==> config.mk <==
export PLATFORM = asap7
export DESIGN_NAME = fetch_unit_flat
export DESIGN_NICKNAME = d
export VERILOG_FILES = /design/src/rtl/fetch_pkg.sv /design/src/rtl/fetch_if.sv /design/src/rtl/fetch_queue.sv /design/src/rtl/fetch_unit.sv /design/src/flat_wrapper.sv
export SDC_FILE = /design/constraint.sdc
export NUM_CORES = 1
export LEC_CHECK = 0
export ABC_CLOCK_PERIOD_IN_PS = 1213
export BUFFER_PORTS_ARGS = -buffer_cell BUFx4_ASAP7_75t_R
export CAP_MARGIN = 20
export CORE_MARGIN = 2.5
export CORE_UTILIZATION = 42
export CORNER = BC
export CTS_CLUSTER_DIAMETER = 15
export CTS_CLUSTER_SIZE = 25
export DETAILED_ROUTE_END_ITERATION = 10
export HOLD_SLACK_MARGIN = 3.0
export SLEW_MARGIN = 20
export SYNTH_ARGS = -nofsm -noshare
export SYNTH_HDL_FRONTEND = slang
export SYNTH_SLANG_ARGS = --single-unit
==> constraint.sdc <==
# times in ps, capacitances in fF
create_clock -name clk -period 1213 [get_ports clk]
set_clock_uncertainty 5 [all_clocks]
set_input_delay 181.95 -clock clk [delete_from_list [all_inputs] [get_ports clk]]
set_output_delay 181.95 -clock clk [all_outputs]
set_load 10 [all_outputs]
==> src/rtl/fetch_pkg.sv <==
// Shared constants and types for the instruction fetch stage.
package fetch_pkg;

  localparam logic [31:0] RESET_PC_DEFAULT = 32'h0000_0000;
  localparam logic [31:0] INST_NOP         = 32'h0000_0000;
  localparam int unsigned WORD_BYTES       = 4;
  localparam int unsigned DEPTH_DEFAULT    = 4;

  typedef struct packed {
    logic [31:0] pc;
    logic [31:0] word;
    logic        filled;
  } fetch_entry_t;

  function automatic logic [31:0] word_align(input logic [31:0] addr);
    return {addr[31:2], 2'b00};
  endfunction

endpackage

==> src/rtl/fetch_if.sv <==
// Memory request/response, redirect and instruction-delivery signals of the fetch stage.
interface fetch_if;

  logic        imem_req;
  logic [31:0] imem_addr;
  logic        imem_gnt;
  logic        imem_rvalid;
  logic [31:0] imem_rdata;
  logic        redirect;
  logic [31:0] redirect_pc;
  logic        inst_valid;
  logic [31:0] inst;
  logic [31:0] inst_pc;
  logic        inst_ready;

  modport master (
    output imem_req, imem_addr,
    input  imem_gnt, imem_rvalid, imem_rdata,
    input  redirect, redirect_pc,
    output inst_valid, inst, inst_pc,
    input  inst_ready
  );

  modport slave (
    input  imem_req, imem_addr,
    output imem_gnt, imem_rvalid, imem_rdata,
    output redirect, redirect_pc,
    input  inst_valid, inst, inst_pc,
    output inst_ready
  );

endinterface

==> src/rtl/fetch_queue.sv <==
// In-order buffer of fetched words: entries are allocated at grant, filled on
// response and popped by the datapath; flush discards everything at once.
module fetch_queue
  import fetch_pkg::*;
#(
  parameter int unsigned DEPTH = DEPTH_DEFAULT
) (
  input  logic                         clk,
  input  logic                         rst,
  input  logic                         alloc_i,
  input  logic [31:0]                  alloc_pc_i,
  input  logic                         fill_i,
  input  logic [31:0]                  fill_word_i,
  input  logic                         pop_i,
  input  logic                         flush_i,
  output fetch_entry_t                 head_o,
  output logic [$clog2(DEPTH+1)-1:0]   count_o,
  output logic [$clog2(DEPTH+1)-1:0]   unfilled_o
);

  localparam int unsigned PTR_W = $clog2(DEPTH);
  localparam int unsigned CNT_W = $clog2(DEPTH + 1);

  fetch_entry_t     entries_q [DEPTH];
  fetch_entry_t     entries_d [DEPTH];
  logic [PTR_W-1:0] alloc_ptr_q, alloc_ptr_d;
  logic [PTR_W-1:0] fill_ptr_q,  fill_ptr_d;
  logic [PTR_W-1:0] head_ptr_q,  head_ptr_d;
  logic [CNT_W-1:0] count_q,     count_d;
  logic [CNT_W-1:0] unfilled_q,  unfilled_d;

  assign head_o     = entries_q[head_ptr_q];
  assign count_o    = count_q;
  assign unfilled_o = unfilled_q;

  always_comb begin
    entries_d   = entries_q;
    alloc_ptr_d = alloc_ptr_q;
    fill_ptr_d  = fill_ptr_q;
    head_ptr_d  = head_ptr_q;
    count_d     = count_q;
    unfilled_d  = unfilled_q;
    if (flush_i) begin
      // Stale pc/word contents stay behind; only the filled flags matter.
      for (int unsigned i = 0; i < DEPTH; i++) begin
        entries_d[PTR_W'(i)].filled = 1'b0;
      end
      alloc_ptr_d = '0;
      fill_ptr_d  = '0;
      head_ptr_d  = '0;
      count_d     = '0;
      unfilled_d  = '0;
    end else begin
      if (alloc_i) begin
        entries_d[alloc_ptr_q] = '{pc: alloc_pc_i, word: INST_NOP, filled: 1'b0};
        alloc_ptr_d            = alloc_ptr_q + PTR_W'(1);
      end
      if (fill_i) begin
        entries_d[fill_ptr_q].word   = fill_word_i;
        entries_d[fill_ptr_q].filled = 1'b1;
        fill_ptr_d                   = fill_ptr_q + PTR_W'(1);
      end
      if (pop_i) begin
        entries_d[head_ptr_q].filled = 1'b0;
        head_ptr_d                   = head_ptr_q + PTR_W'(1);
      end
      count_d    = count_q + CNT_W'(alloc_i) - CNT_W'(pop_i);
      unfilled_d = unfilled_q + CNT_W'(alloc_i) - CNT_W'(fill_i);
    end
  end

  always_ff @(posedge clk or posedge rst) begin
    if (rst) begin
      for (int unsigned i = 0; i < DEPTH; i++) begin
        entries_q[PTR_W'(i)] <= '0;
      end
      alloc_ptr_q <= '0;
      fill_ptr_q  <= '0;
      head_ptr_q  <= '0;
      count_q     <= '0;
      unfilled_q  <= '0;
    end else begin
      entries_q   <= entries_d;
      alloc_ptr_q <= alloc_ptr_d;
      fill_ptr_q  <= fill_ptr_d;
      head_ptr_q  <= head_ptr_d;
      count_q     <= count_d;
      unfilled_q  <= unfilled_d;
    end
  end

endmodule

==> src/rtl/fetch_unit.sv <==
// Instruction fetch stage: owns the fetch PC, issues in-order word reads and
// delivers PC-tagged words to the datapath; redirects flush and drop stale data.
module fetch_unit
  import fetch_pkg::*;
#(
  parameter logic [31:0] RESET_PC = RESET_PC_DEFAULT,
  parameter int unsigned DEPTH    = DEPTH_DEFAULT
) (
  input logic      clk,
  input logic      rst,
  fetch_if.master  bus
);

  localparam int unsigned CNT_W = $clog2(DEPTH + 1);

  logic [31:0]      fetch_pc_q, fetch_pc_d;
  logic [CNT_W-1:0] drop_q,     drop_d;
  logic [CNT_W-1:0] count;
  logic [CNT_W-1:0] unfilled;
  fetch_entry_t     head;
  logic             issue_c;
  logic             xfer;
  logic             fill;
  logic             pop;

  // Registered occupancy gates issue, so a same-cycle pop frees nothing yet.
  assign issue_c = !rst && (count < CNT_W'(DEPTH)) && !bus.redirect && (drop_q == '0);
  assign xfer    = issue_c && bus.imem_gnt;
  assign fill    = bus.imem_rvalid && (drop_q == '0);
  assign pop     = head.filled && bus.inst_ready;

  assign bus.imem_req   = issue_c;
  assign bus.imem_addr  = fetch_pc_q;
  assign bus.inst_valid = head.filled;
  assign bus.inst       = head.word;
  assign bus.inst_pc    = head.pc;

  fetch_queue #(.DEPTH(DEPTH)) u_queue (
    .clk         (clk),
    .rst         (rst),
    .alloc_i     (xfer),
    .alloc_pc_i  (fetch_pc_q),
    .fill_i      (fill),
    .fill_word_i (bus.imem_rdata),
    .pop_i       (pop),
    .flush_i     (bus.redirect),
    .head_o      (head),
    .count_o     (count),
    .unfilled_o  (unfilled)
  );

  // Every response still owed at a redirect becomes one to drop.
  always_comb begin
    fetch_pc_d = fetch_pc_q;
    drop_d     = drop_q;
    if (bus.redirect) begin
      fetch_pc_d = word_align(bus.redirect_pc);
      drop_d     = unfilled + drop_q - CNT_W'(bus.imem_rvalid);
    end else begin
      if (xfer) begin
        fetch_pc_d = fetch_pc_q + 32'(WORD_BYTES);
      end
      if (bus.imem_rvalid && (drop_q != '0)) begin
        drop_d = drop_q - CNT_W'(1);
      end
    end
  end

  always_ff @(posedge clk or posedge rst) begin
    if (rst) begin
      fetch_pc_q <= RESET_PC;
      drop_q     <= '0;
    end else begin
      fetch_pc_q <= fetch_pc_d;
      drop_q     <= drop_d;
    end
  end

  a_no_orphan_rvalid: assert property (@(posedge clk) disable iff (rst)
    bus.imem_rvalid |-> ((drop_q != '0) || (unfilled != '0)));

endmodule

==> src/flat_wrapper.sv <==
// flat-port wrapper written by rule: the top's interface ports become plain ports
module fetch_unit_flat import fetch_pkg::*;
#(
  parameter logic [31:0] RESET_PC = RESET_PC_DEFAULT,
  parameter int unsigned DEPTH    = DEPTH_DEFAULT
)
  (clk, rst, bus_imem_req, bus_imem_addr, bus_imem_gnt, bus_imem_rvalid, bus_imem_rdata, bus_redirect, bus_redirect_pc, bus_inst_valid, bus_inst, bus_inst_pc, bus_inst_ready);
  fetch_if bus_i ();
  input logic clk;
  input logic rst;
  output wire logic [$bits(bus_i.imem_req)-1:0] bus_imem_req;
  output wire logic [$bits(bus_i.imem_addr)-1:0] bus_imem_addr;
  input wire logic [$bits(bus_i.imem_gnt)-1:0] bus_imem_gnt;
  input wire logic [$bits(bus_i.imem_rvalid)-1:0] bus_imem_rvalid;
  input wire logic [$bits(bus_i.imem_rdata)-1:0] bus_imem_rdata;
  input wire logic [$bits(bus_i.redirect)-1:0] bus_redirect;
  input wire logic [$bits(bus_i.redirect_pc)-1:0] bus_redirect_pc;
  output wire logic [$bits(bus_i.inst_valid)-1:0] bus_inst_valid;
  output wire logic [$bits(bus_i.inst)-1:0] bus_inst;
  output wire logic [$bits(bus_i.inst_pc)-1:0] bus_inst_pc;
  input wire logic [$bits(bus_i.inst_ready)-1:0] bus_inst_ready;
  assign bus_imem_req = bus_i.imem_req;
  assign bus_imem_addr = bus_i.imem_addr;
  assign bus_i.imem_gnt = bus_imem_gnt;
  assign bus_i.imem_rvalid = bus_imem_rvalid;
  assign bus_i.imem_rdata = bus_imem_rdata;
  assign bus_i.redirect = bus_redirect;
  assign bus_i.redirect_pc = bus_redirect_pc;
  assign bus_inst_valid = bus_i.inst_valid;
  assign bus_inst = bus_i.inst;
  assign bus_inst_pc = bus_i.inst_pc;
  assign bus_i.inst_ready = bus_inst_ready;
  fetch_unit #(.RESET_PC(RESET_PC), .DEPTH(DEPTH)) u_core (.clk(clk), .rst(rst), .bus(bus_i));
endmodule
==> key figures, run 1 <==
GRT
  • First-pass GRT wire length: about 8.5 mm
  • Largest net degree at the start of global routing: roughly 140
  • Gr usage total: 0.0827
  • Gr ovfl total: 0
  • Vias in the first global route: around 14000

Timing
  • Fin. max-slew vios: 0
  • Final setup fails: 0
  • Setup WS post-layout: 587 ps
  • Maximum operating frequency: 1.60 GHz
  • Sum Neg Setup Slack: 0 ps
  • RSZ-0062 raised after global routing: false
  • Worst-Margin Slew: 247 ps
  • Crit path time final: 626 ps
  • Hold Vio Cnt, Final: 0
  • Rel. slew slack: 0.227
  • Period utilization: 0.516

Drt
  • First-pass DRT Iterations: 4
  • Drt drc: 0
  • Drt wl/cell: ~2.7 um
  • Iter 0 DRT Violations: roughly 370
  • Via density: around 7.7
  • Via count: around 16000
  • Post-DRT Antenna Nets: 0
  • Routed wire length: approximately 5.7 mm

Clocking
  • H-tree Lvls: 1
  • Clock latency on the worst-skew pair: between 60 and 70 ps
  • Post_cts resized: 0
  • Post-CTS setup buffers: 0
  • Hold-fix buffers, CTS: 0
  • CTS tree: built
  • CTS buffer count: 15
  • Deepest clock path buffer count: 3
  • Clock transition at path regs: roughly 15 ps
  • Sink Count: just under 300
  • CTS root buf: BUFx8

Floorplanning
  • Die X: ~28 um
  • Core area: 535 sq um
  • Initial core utilization: 0.429
  • Total Die Area: ~800 sq um
  • I/O Pins: between 150 and 200
  • Die H: about 28 um
  • Site Rows: 85

Layout
  • Cell area after layout: ~260 sq um
  • Area delta synth->final: 13.5%
  • ANT cells: 0
  • Share of post-route cells with drive strength above 1: 0.278
  • Final Net Count: approximately 2000

Yosys
  • Post-synth top cells: DFFASRHQNx1, INVx1, AO21x1, BUFx2, AND2x2
  • Syn Inst Count: around 1600
  • Fraction of registers with async set/reset: 1.00
  • Synth Flop Type: DFFASRHQNx1
  • Syn_area_per_cell: 0.147 sq um
  • Yosys warns: 1
  • Count leader, synth: DFFASRHQNx1
  • #FFs+latches synth: about 300
  • Sequential share of the synthesized area: 0.490
  • Share of the synthesized area in the top cell type: 0.490
  • Count of cell types in the netlist: 40
  • Top post-synthesis cells by area: DFFASRHQNx1, AO21x1, AOI21x1
  • Netlist Area Pre-Place: 230 sq um
  • Area leader, netlist: DFFASRHQNx1

Pwr
  • PwrDens: 4970 nW/um^2
  • Peak VDD IR: ~0.0014 V
  • Int Pwr: approximately 0.76 mW
  • Clock share of power: 0.176
  • Gate power share: 0.470
  • Reg power frac: 0.354
  • Sw power: around 0.54 mW
  • Net Sw Frac: 0.417
  • Lkg Pwr: 135 nW

Critical path
  • FF-to-FF path depth: 12
  • Reg2reg end: u_core.u_queue.count_o[2]
  • Worst setup path start: u_core.u_queue.head_ptr_q[0]
  • Reg2Reg Setup Slack: 736 ps
  • Worst Path Arrival: around 440 ps
  • Kind of critical path: register to primary output
  • Reg-to-Reg Start: u_core.u_queue.head_ptr_q[0]
  • Crit-path max FO: 92
  • CP Capture Type: primary output
  • Worst Path Required: 1026 ps
  • Startpoint Class: register

Worst hold path
  • Worst hold path class: register to register
  • Hold depth: 1
  • Hold path start: u_core.u_queue.entries_q[191]
  • WHS Endpoint: u_core.u_queue.entries_q[191]

Run status
  • Status: completed

Place
  • Post-DP Area: around 260 sq um
  • Dpl hpwl: between 3 and 4 mm
  • GP Congestion: ~0.54
  • Number of port buffers: ~160
  • Post-Place Setup Slack: 645 ps

Flow run
  • Max Cap Viol: 0
-- final cells by class --
class	count	area, sq um
well taps	170	4.96
tie cells	301	13.2
multi-input cells	922	97.3
repair buffers	175	18.5
inverters	216	9.52
flip-flops and latches	297	113
fillers	2746	275
clock buffers	16	4.61
-- flip-flops by register name, indices dropped and copies added (netlist names) --
signal / count
u_core.bus.imem_addr: 30
u_core.drop_q: 3
u_core.u_queue.fill_ptr_q: 2
u_core.u_queue.unfilled_o: 3
u_core.u_queue.head_ptr_q: 2
u_core.u_queue.alloc_ptr_q: 2
u_core.u_queue.entries_q: 252
u_core.u_queue.count_o: 3
-- worst max-delay path by stage --
stage,slack [ps],endpoint
finish,587,bus_inst[12]
detailed placement,645,u_core.u_queue.entries_q[197]
global placement,646,u_core.u_queue.entries_q[199]
global route,605,bus_inst[12]
floorplan,459,u_core.bus.imem_addr[10]
CTS,665,bus_imem_req
-- through the flow --
| step | cells | util | total power, mW | hold WS [ps] |
|---|---|---|---|---|
| final | 2097 | 0.487 | 1.30 | 33.9 |
| after global routing | 2097 | 0.487 | 1.34 | 34.5 |
| after CTS | 2096 | 0.486 | 1.30 | 34.1 |
| after detailed placement | 2080 | 0.478 | 1.08 | 33.9 |
| after global placement | 2078 | 0.476 | 1.07 | 33.3 |
| after floorplan | 1864 | - | 0.945 | 31.8 |
-- power groups by stage --
stage / clock network [mW] / registers (mW) / logic [mW]
finish: 0.228 / 0.459 / 0.609
CTS: 0.232 / 0.460 / 0.612
detailed placement: 0 / 0.467 / 0.611
global route: 0.241 / 0.464 / 0.633
global placement: 0 / 0.466 / 0.608
floorplan: 0 / 0.465 / 0.480
-- layer usage --
layer / global-route usage / wire length [um] / vias up
M1: - / - / 5690
M2: 0.200 / 2240 / 9469
M3: 0.159 / 2630 / 930
M4: 0.0261 / 587 / 131
M5: 0.0198 / 230 / 0
M6: 0 / 0 / 0
M7: 0 / 0 / -
-- cell usage in the layout (no fill, tap or decap), types with 4 or more instances in the layout --
master,n
AO32x1,35
XNOR2x2,19
OR2x2,39
OAI21x1,33
AND2x2,105
NAND2x1,101
TIEHIx1,297
AO221x1,5
BUFx16f,15
NOR2x1,54
AND4x1,10
AND3x1,11
AO22x1,48
AOI21x1,91
TIELOx1,4
AND5x1,5
AO22x2,60
BUFx4,161
INVx1,214
OR4x1,15
DFFASRHQNx1,297
OA211x2,76
OR5x1,8
AO21x1,127
OR3x1,27
OA21x2,34
BUFx3,8
-- critical path: stages (launching register included) --
cell         delay [ps]
DFFASRHQNx1          46
BUFx6f               33
BUFx16f              32
BUFx6f               41
NAND2x1              39
OA211x2              25
AO21x1               13
BUFx4                26
-- cells by family (layout without fill, tap and decap cells) --
logic type                 after synthesis  after routing  synth area share
AOI/OAI and AO/OA                      515            515             0.256
xor gates and xnor gates                19             19            0.0133
adders and majority gates                3              3           0.00267
buffers and inverters                  344            407            0.0858
DFF                                    297            297             0.490
other                                    2            301          0.000381
and+or+nand+nor                        385            385             0.152
Power figures use the tool's default switching activity.
==> inputs of run 2 (changes only) <==
- ABC_CLOCK_PERIOD_IN_PS: 1213 -> 512
- clock period: 1213 -> 512 ps (I/O delays scaled with it)
==> run 2 against run 1 <==
  * Critical path depth decreased by 1
  * Via count increased by 0.53%
  * Combinational power up 140%
  * Register-to-register slack got worse by 580 ps
==> key figures, run 2 (synthesis results as in run 1) <==
Run status
  • Status: completed

Clocking
  • CTS buffer count: 15
  • CTS tree: built
  • Clock transition at path regs: 15 ps
  • Clock latency on the worst-skew pair: around 65 ps
  • Post_cts resized: 0
  • Post-CTS setup buffers: 0
  • Deepest clock path buffer count: 3
  • CTS root buf: BUFx8
  • H-tree Lvls: 1
  • Hold-fix buffers, CTS: 0
  • Sink Count: 297

GRT
  • Most crowded layer after global routing: M2
  • M3 Resource Use GR: 0.163
  • M4 GRT Util: 0.0282
  • Gr usage total: 0.0835
  • First-pass GRT wire length: 8.59 mm
  • Largest net degree at the start of global routing: roughly 170
  • M2 usage: 0.202
  • Gr ovfl total: 0
  • Vias in the first global route: around 14000

Floorplanning
  • Initial core utilization: 0.429
  • Die H: about 28 um
  • Site Rows: 85
  • I/O Pins: 168
  • Die X: 28.4 um
  • Core area: about 540 sq um
  • Total Die Area: 806 sq um

Place
  • Number of port buffers: about 160
  • Post-Place Setup Slack: between 100 and 150 ps
  • GP Congestion: 0.539
  • Dpl hpwl: 3.60 mm

Timing
  • Hold Vio Cnt, Final: 0
  • RSZ-0062 raised after global routing: false
  • Maximum operating frequency: roughly 2.4 GHz
  • Setup WS post-layout: 91.4 ps
  • Final setup fails: 0
  • Fin. max-slew vios: 0
  • Sum Neg Setup Slack: 0 ps
  • Period utilization: 0.821
  • Worst-Margin Slew: between 200 and 250 ps
  • WHS: 21.5 ps
  • Crit path time final: 421 ps
  • Rel. slew slack: 0.363

Critical path
  • Worst Path Arrival: 339 ps
  • FF-to-FF path depth: 7
  • Worst Path Required: 430 ps
  • Kind of critical path: register to primary output
  • Crit-path max FO: 74
  • Startpoint Class: register
  • CP Capture Type: primary output

Drt
  • First-pass DRT Iterations: 4
  • Via count: between 15000 and 20000
  • Via density: roughly 7.7
  • Drt drc: 0
  • Routed wire length: 5.69 mm
  • Drt wl/cell: between 2 and 3 um
  • Iter 0 DRT Violations: around 400
  • Post-DRT Antenna Nets: 0

Pwr
  • Power consumption: 3.07 mW
  • PwrDens: about 12000 nW/um^2
  • Lkg Pwr: around 140 nW
  • Peak VDD IR: between 0.003 and 0.004 V

Layout
  • Top reg by flops: u_core.u_queue.entries_q
  • Max reg flops: roughly 250
  • Share of post-route cells with drive strength above 1: 0.282
  • Most frequent cells in the layout: DFFASRHQNx1, TIEHIx1, INVx1, BUFx4, AO21x1
  • Area delta synth->final: 14.1%
  • ANT cells: 0
  • Final Net Count: approximately 2000

Worst hold path
  • Worst hold path class: primary input to async pin

Flow run
  • Max Cap Viol: 0
==> run 2: area by class of cell <==
| class | instances | area, sq um |
|---|---|---|
| Fill cell | 2749 | 273 |
| Tap cell | 170 | 4.96 |
| Multi-Input combinational cell | 922 | 97.3 |
| Inverter | 216 | 9.56 |
| Timing Repair Buffer | 188 | 19.8 |
| Clock buffer | 16 | 4.61 |
| Tie cell | 301 | 13.2 |
| Sequential cell | 297 | 113 |
==> run 2: final timing paths <==
| path | endpoint | slack, ps | from |
|---|---|---|---|
| worst max-delay path | bus_inst[26] | 91 | u_core.u_queue.head_ptr_q[0] |
| worst min-delay path | u_core.u_queue.count_o[2] | 22 | rst |
| worst max register to register | u_core.u_queue.entries_q[125] | 160 | u_core.drop_q[1] |
| worst min register to register | u_core.u_queue.entries_q[165] | 33 | u_core.u_queue.entries_q[165] |
| max in group asynchronous | u_core.u_queue.entries_q[226] | 346 | rst |
| min in group clk | u_core.u_queue.entries_q[136] | 26 | bus_imem_rdata[5] |
==> run 2: critical path: stages, from the launching register on <==
cell	delay, ps
DFFASRHQNx1	67
BUFx6f	34
BUFx16f	38
NAND2x1	22
OA211x2	22
AO21x1	14
BUFx4	27
==> run 2: metrics by stage <==
step           std cells  area [sq um]  utilization
6_report            2110           262        0.489
5_1_grt             2110           262        0.489
4_1_cts             2107           261        0.488
3_5_place_dp        2091           256        0.479
3_3_place_gp        2091           256        0.479
2_1_floorplan       1864           243            -
==> run 2: power by group <==
part / internal, mW / switching [mW]
combinational: 0.590 / 0.851
clock: 0.254 / 0.287
sequential: 0.945 / 0.145
==> run 2: routing by layer <==
metal / routed length [um] / share of wire / vias to the layer above
M6: 0 / 0 / 0
M5: 168 / 0.030 / 0
M7: 0 / 0 / -
M4: 673 / 0.12 / 117
M3: 2670 / 0.47 / 1041
M2: 2180 / 0.38 / 9432
M1: - / - / 5716
==> inputs of run 3 (changes only) <==
- ABC_AREA: unset -> 1
- ABC_CLOCK_PERIOD_IN_PS: 512 -> 420
- clock period: 512 -> 420 ps (I/O delays scaled with it)
==> run 3 against run 2 <==
  * Non-clock buffer count up 2
  * Critical path depth unchanged
  * Final cell count up 5.5%
  * Critical endpoint is now bus_inst_pc[31]
  * Largest power group unchanged
==> key figures, run 3 <==
Floorplanning
  • Initial core utilization: 0.427
  • I/O Pins: 168
  • Die H: between 20 and 30 um
  • Total Die Area: between 800 and 900 sq um
  • Die X: 28.8 um
  • Site Rows: just under 90
  • Core area: around 560 sq um

Yosys
  • Syn_area_per_cell: roughly 0.14 sq um
  • Sequential share of the synthesized area: 0.473
  • Top post-synthesis cells by area: DFFASRHQNx1, OAI21x1, NAND2x1
  • Synth Flop Type: DFFASRHQNx1
  • Post-synth top cells: INVx1, DFFASRHQNx1, OAI21x1, NAND2x1, NOR2x1
  • Share of the synthesized area in the top cell type: 0.473
  • Netlist Area Pre-Place: 238 sq um
  • Area leader, netlist: DFFASRHQNx1
  • Yosys warns: 1
  • Count leader, synth: INVx1
  • Fraction of registers with async set/reset: 1.00
  • #FFs+latches synth: 297
  • Count of cell types in the netlist: 33
  • Syn Inst Count: around 1700

Drt
  • Drt wl/cell: about 2.5 um
  • Iter 0 DRT Violations: about 450
  • WL M3: 2.79 mm
  • M4 WL: around 460 um
  • Routed wire length: between 5 and 6 mm
  • Via count: around 16000
  • Routed M2 length: roughly 2.1 mm
  • First-pass DRT Iterations: 4
  • Post-DRT Antenna Nets: 0
  • Via density: between 7 and 8
  • Drt drc: 0

Pwr
  • Gate power share: 0.500
  • Net Sw Frac: 0.452
  • Int Pwr: 2.14 mW
  • Reg power frac: 0.331
  • Peak VDD IR: 0.00571 V
  • Sw power: 1.76 mW
  • Lkg Pwr: 134 nW
  • PwrDens: roughly 14000 nW/um^2
  • Clock share of power: 0.169

Layout
  • Final Net Count: between 2000 and 2500
  • Share of post-route cells with drive strength above 1: 0.150
  • ANT cells: 0
  • Commonest non-fill, non-tap cell in the layout: INVx1
  • Filler cell count: between 2000 and 3000
  • Area delta synth->final: 13.3%
  • Top reg by flops: u_core.u_queue.entries_q
  • Cell area after layout: approximately 270 sq um
  • Max reg flops: 252
  • Most frequent cells in the layout: INVx1, DFFASRHQNx1, TIEHIx1, OAI21x1, NAND2x1

Timing
  • Hold Vio Cnt, Final: 0
  • Sum Neg Setup Slack: 0 ps
  • Fin. max-slew vios: 0
  • Crit path time final: between 300 and 400 ps
  • Worst-Margin Slew: between 200 and 250 ps
  • Maximum operating frequency: between 2 and 3 GHz
  • Final setup fails: 0
  • Period utilization: 0.942
  • Rel. slew slack: 0.241
  • RSZ-0062 raised after global routing: false

Worst hold path
  • Worst hold path class: primary input to register
  • Hold path start: bus_redirect_pc[29]

Clocking
  • Sink Count: 297
  • H-tree Lvls: 1
  • CTS root buf: BUFx8
  • Deepest clock path buffer count: 3
  • CTS tree: built
  • Post-CTS setup buffers: 0
  • CTS buffer count: 15
  • Post_cts resized: 0
  • Hold-fix buffers, CTS: 0
  • Clock latency on the worst-skew pair: between 60 and 70 ps
  • Clock transition at path regs: around 16 ps

Place
  • GP Congestion: about 0.53
  • Number of port buffers: 161
  • Post-DP Area: between 200 and 300 sq um
  • Dpl hpwl: around 3.7 mm

Critical path
  • Slowest stage delay, CP: 62 ps
  • Worst setup path start: u_core.u_queue.head_ptr_q[0]
  • Crit-path cells: INVx1 -> NOR2x1 -> BUFx6f -> AO22x1 -> AO221x1 -> BUFx4
  • Kind of critical path: register to primary output
  • Slowest CP cell: DFFASRHQNx1
  • Worst Path Arrival: 327 ps
  • Delay-heaviest family, CP: buffers and inverters
  • Crit-path max FO: 28
  • CP Capture Type: primary output
  • Worst Path Required: between 300 and 400 ps
  • Critical path buffers and inverters: 3
  • Startpoint Class: register
  • Reg-to-Reg Start: u_core.drop_q[1]

GRT
  • Vias in the first global route: roughly 14000
  • Gr ovfl total: 0
  • Gr usage total: 0.0795
  • First-pass GRT wire length: between 8 and 9 mm
  • Largest net degree at the start of global routing: between 100 and 150

Flow run
  • Max Cap Viol: 0

Run status
  • Status: completed
-- run 3: cell count changes after synthesis, sizes merged, moves of 24 or more --
cell and delta:
AOI22 +29, AO32 -35, OAI21 +174, AO221 +55
OA21 -24, NAND2 +113, NOR2 +97, AND2 -62
INV +91, OA211 -76, OR2 -38, OR3 -27
AOI21 -82, AO22 -45
-- run 3: power groups by stage --
| stage | clock network (mW) | logic [mW] | registers, mW |
|---|---|---|---|
| 2_1_floorplan | 0 | 1.54 | 1.25 |
| 3_3_place_gp | 0 | 1.96 | 1.31 |
| 3_5_place_dp | 0 | 1.97 | 1.32 |
| 4_1_cts | 0.671 | 1.97 | 1.30 |
| 5_1_grt | 0.695 | 2.03 | 1.31 |
| 6_report | 0.660 | 1.95 | 1.29 |
-- run 3: kinds of logic after synthesis --
family,synth area share
XOR/XNOR,0.0141
AND/OR/NAND/NOR,0.166
adder cells (fa/ha/maj),0.00257
AO/OA/AOI/OAI,0.241
buffers and inverters,0.103
flip-flops,0.473
other,0.000367
-- run 3: stage by stage --
| stage | hold WS (ps) | std cells | worst slack, ps | total power [mW] | utilization |
|---|---|---|---|---|---|
| 2_1_floorplan | 31.9 | 1976 | 33.6 | 2.79 | - |
| 3_3_place_gp | 32.8 | 2207 | 43.5 | 3.28 | 0.474 |
| 3_5_place_dp | 33.1 | 2209 | 46.6 | 3.29 | 0.474 |
| 4_1_cts | 5.74 | 2225 | 24.4 | 3.94 | 0.482 |
| 5_1_grt | 3.80 | 2227 | 13.0 | 4.03 | 0.484 |
| 6_report | 8.67 | 2227 | 24.5 | 3.90 | 0.484 |
-- run 3: metal layers --
layer	global-route usage	share of wire	up-vias
M3	0.166	0.50	797
M6	0	0	0
M7	0	0	-
M1	-	-	5759
M2	0.182	0.38	9122
M5	0.0175	0.037	0
M4	0.0209	0.083	156
-- run 3: final cells by class --
type,instances,area (sq um),share of cell area
sequential,297,113,0.417
multi-input combinational,942,101,0.374
tie,301,13.2,0.0488
tap,174,5.07,0.0188
clock buffer,16,4.61,0.0171
inverter,307,13.6,0.0502
timing repair buffer,190,19.8,0.0735
-- run 3: path summary, 6_finish.rpt --
| check | to | slack, ps | depth (start not counted) |
|---|---|---|---|
| worst max-delay path | bus_inst_pc[31] | 25 | 6 |
| worst min-delay path | u_core.bus.imem_addr[29] | 9 | 3 |
| worst max register to register | u_core.u_queue.count_o[2] | 74 | 10 |
| worst min register to register | u_core.u_queue.entries_q[90] | 33 | 1 |
| max in group asynchronous | u_core.u_queue.unfilled_o[1] | 244 | 5 |
| min in group asynchronous | u_core.u_queue.entries_q[78] | 20 | 3 |
-- run 3: tightest hold or removal path, stage by stage --
cell and delay, ps:
BUFx4 16, AOI22x1 8, OAI21x1 6
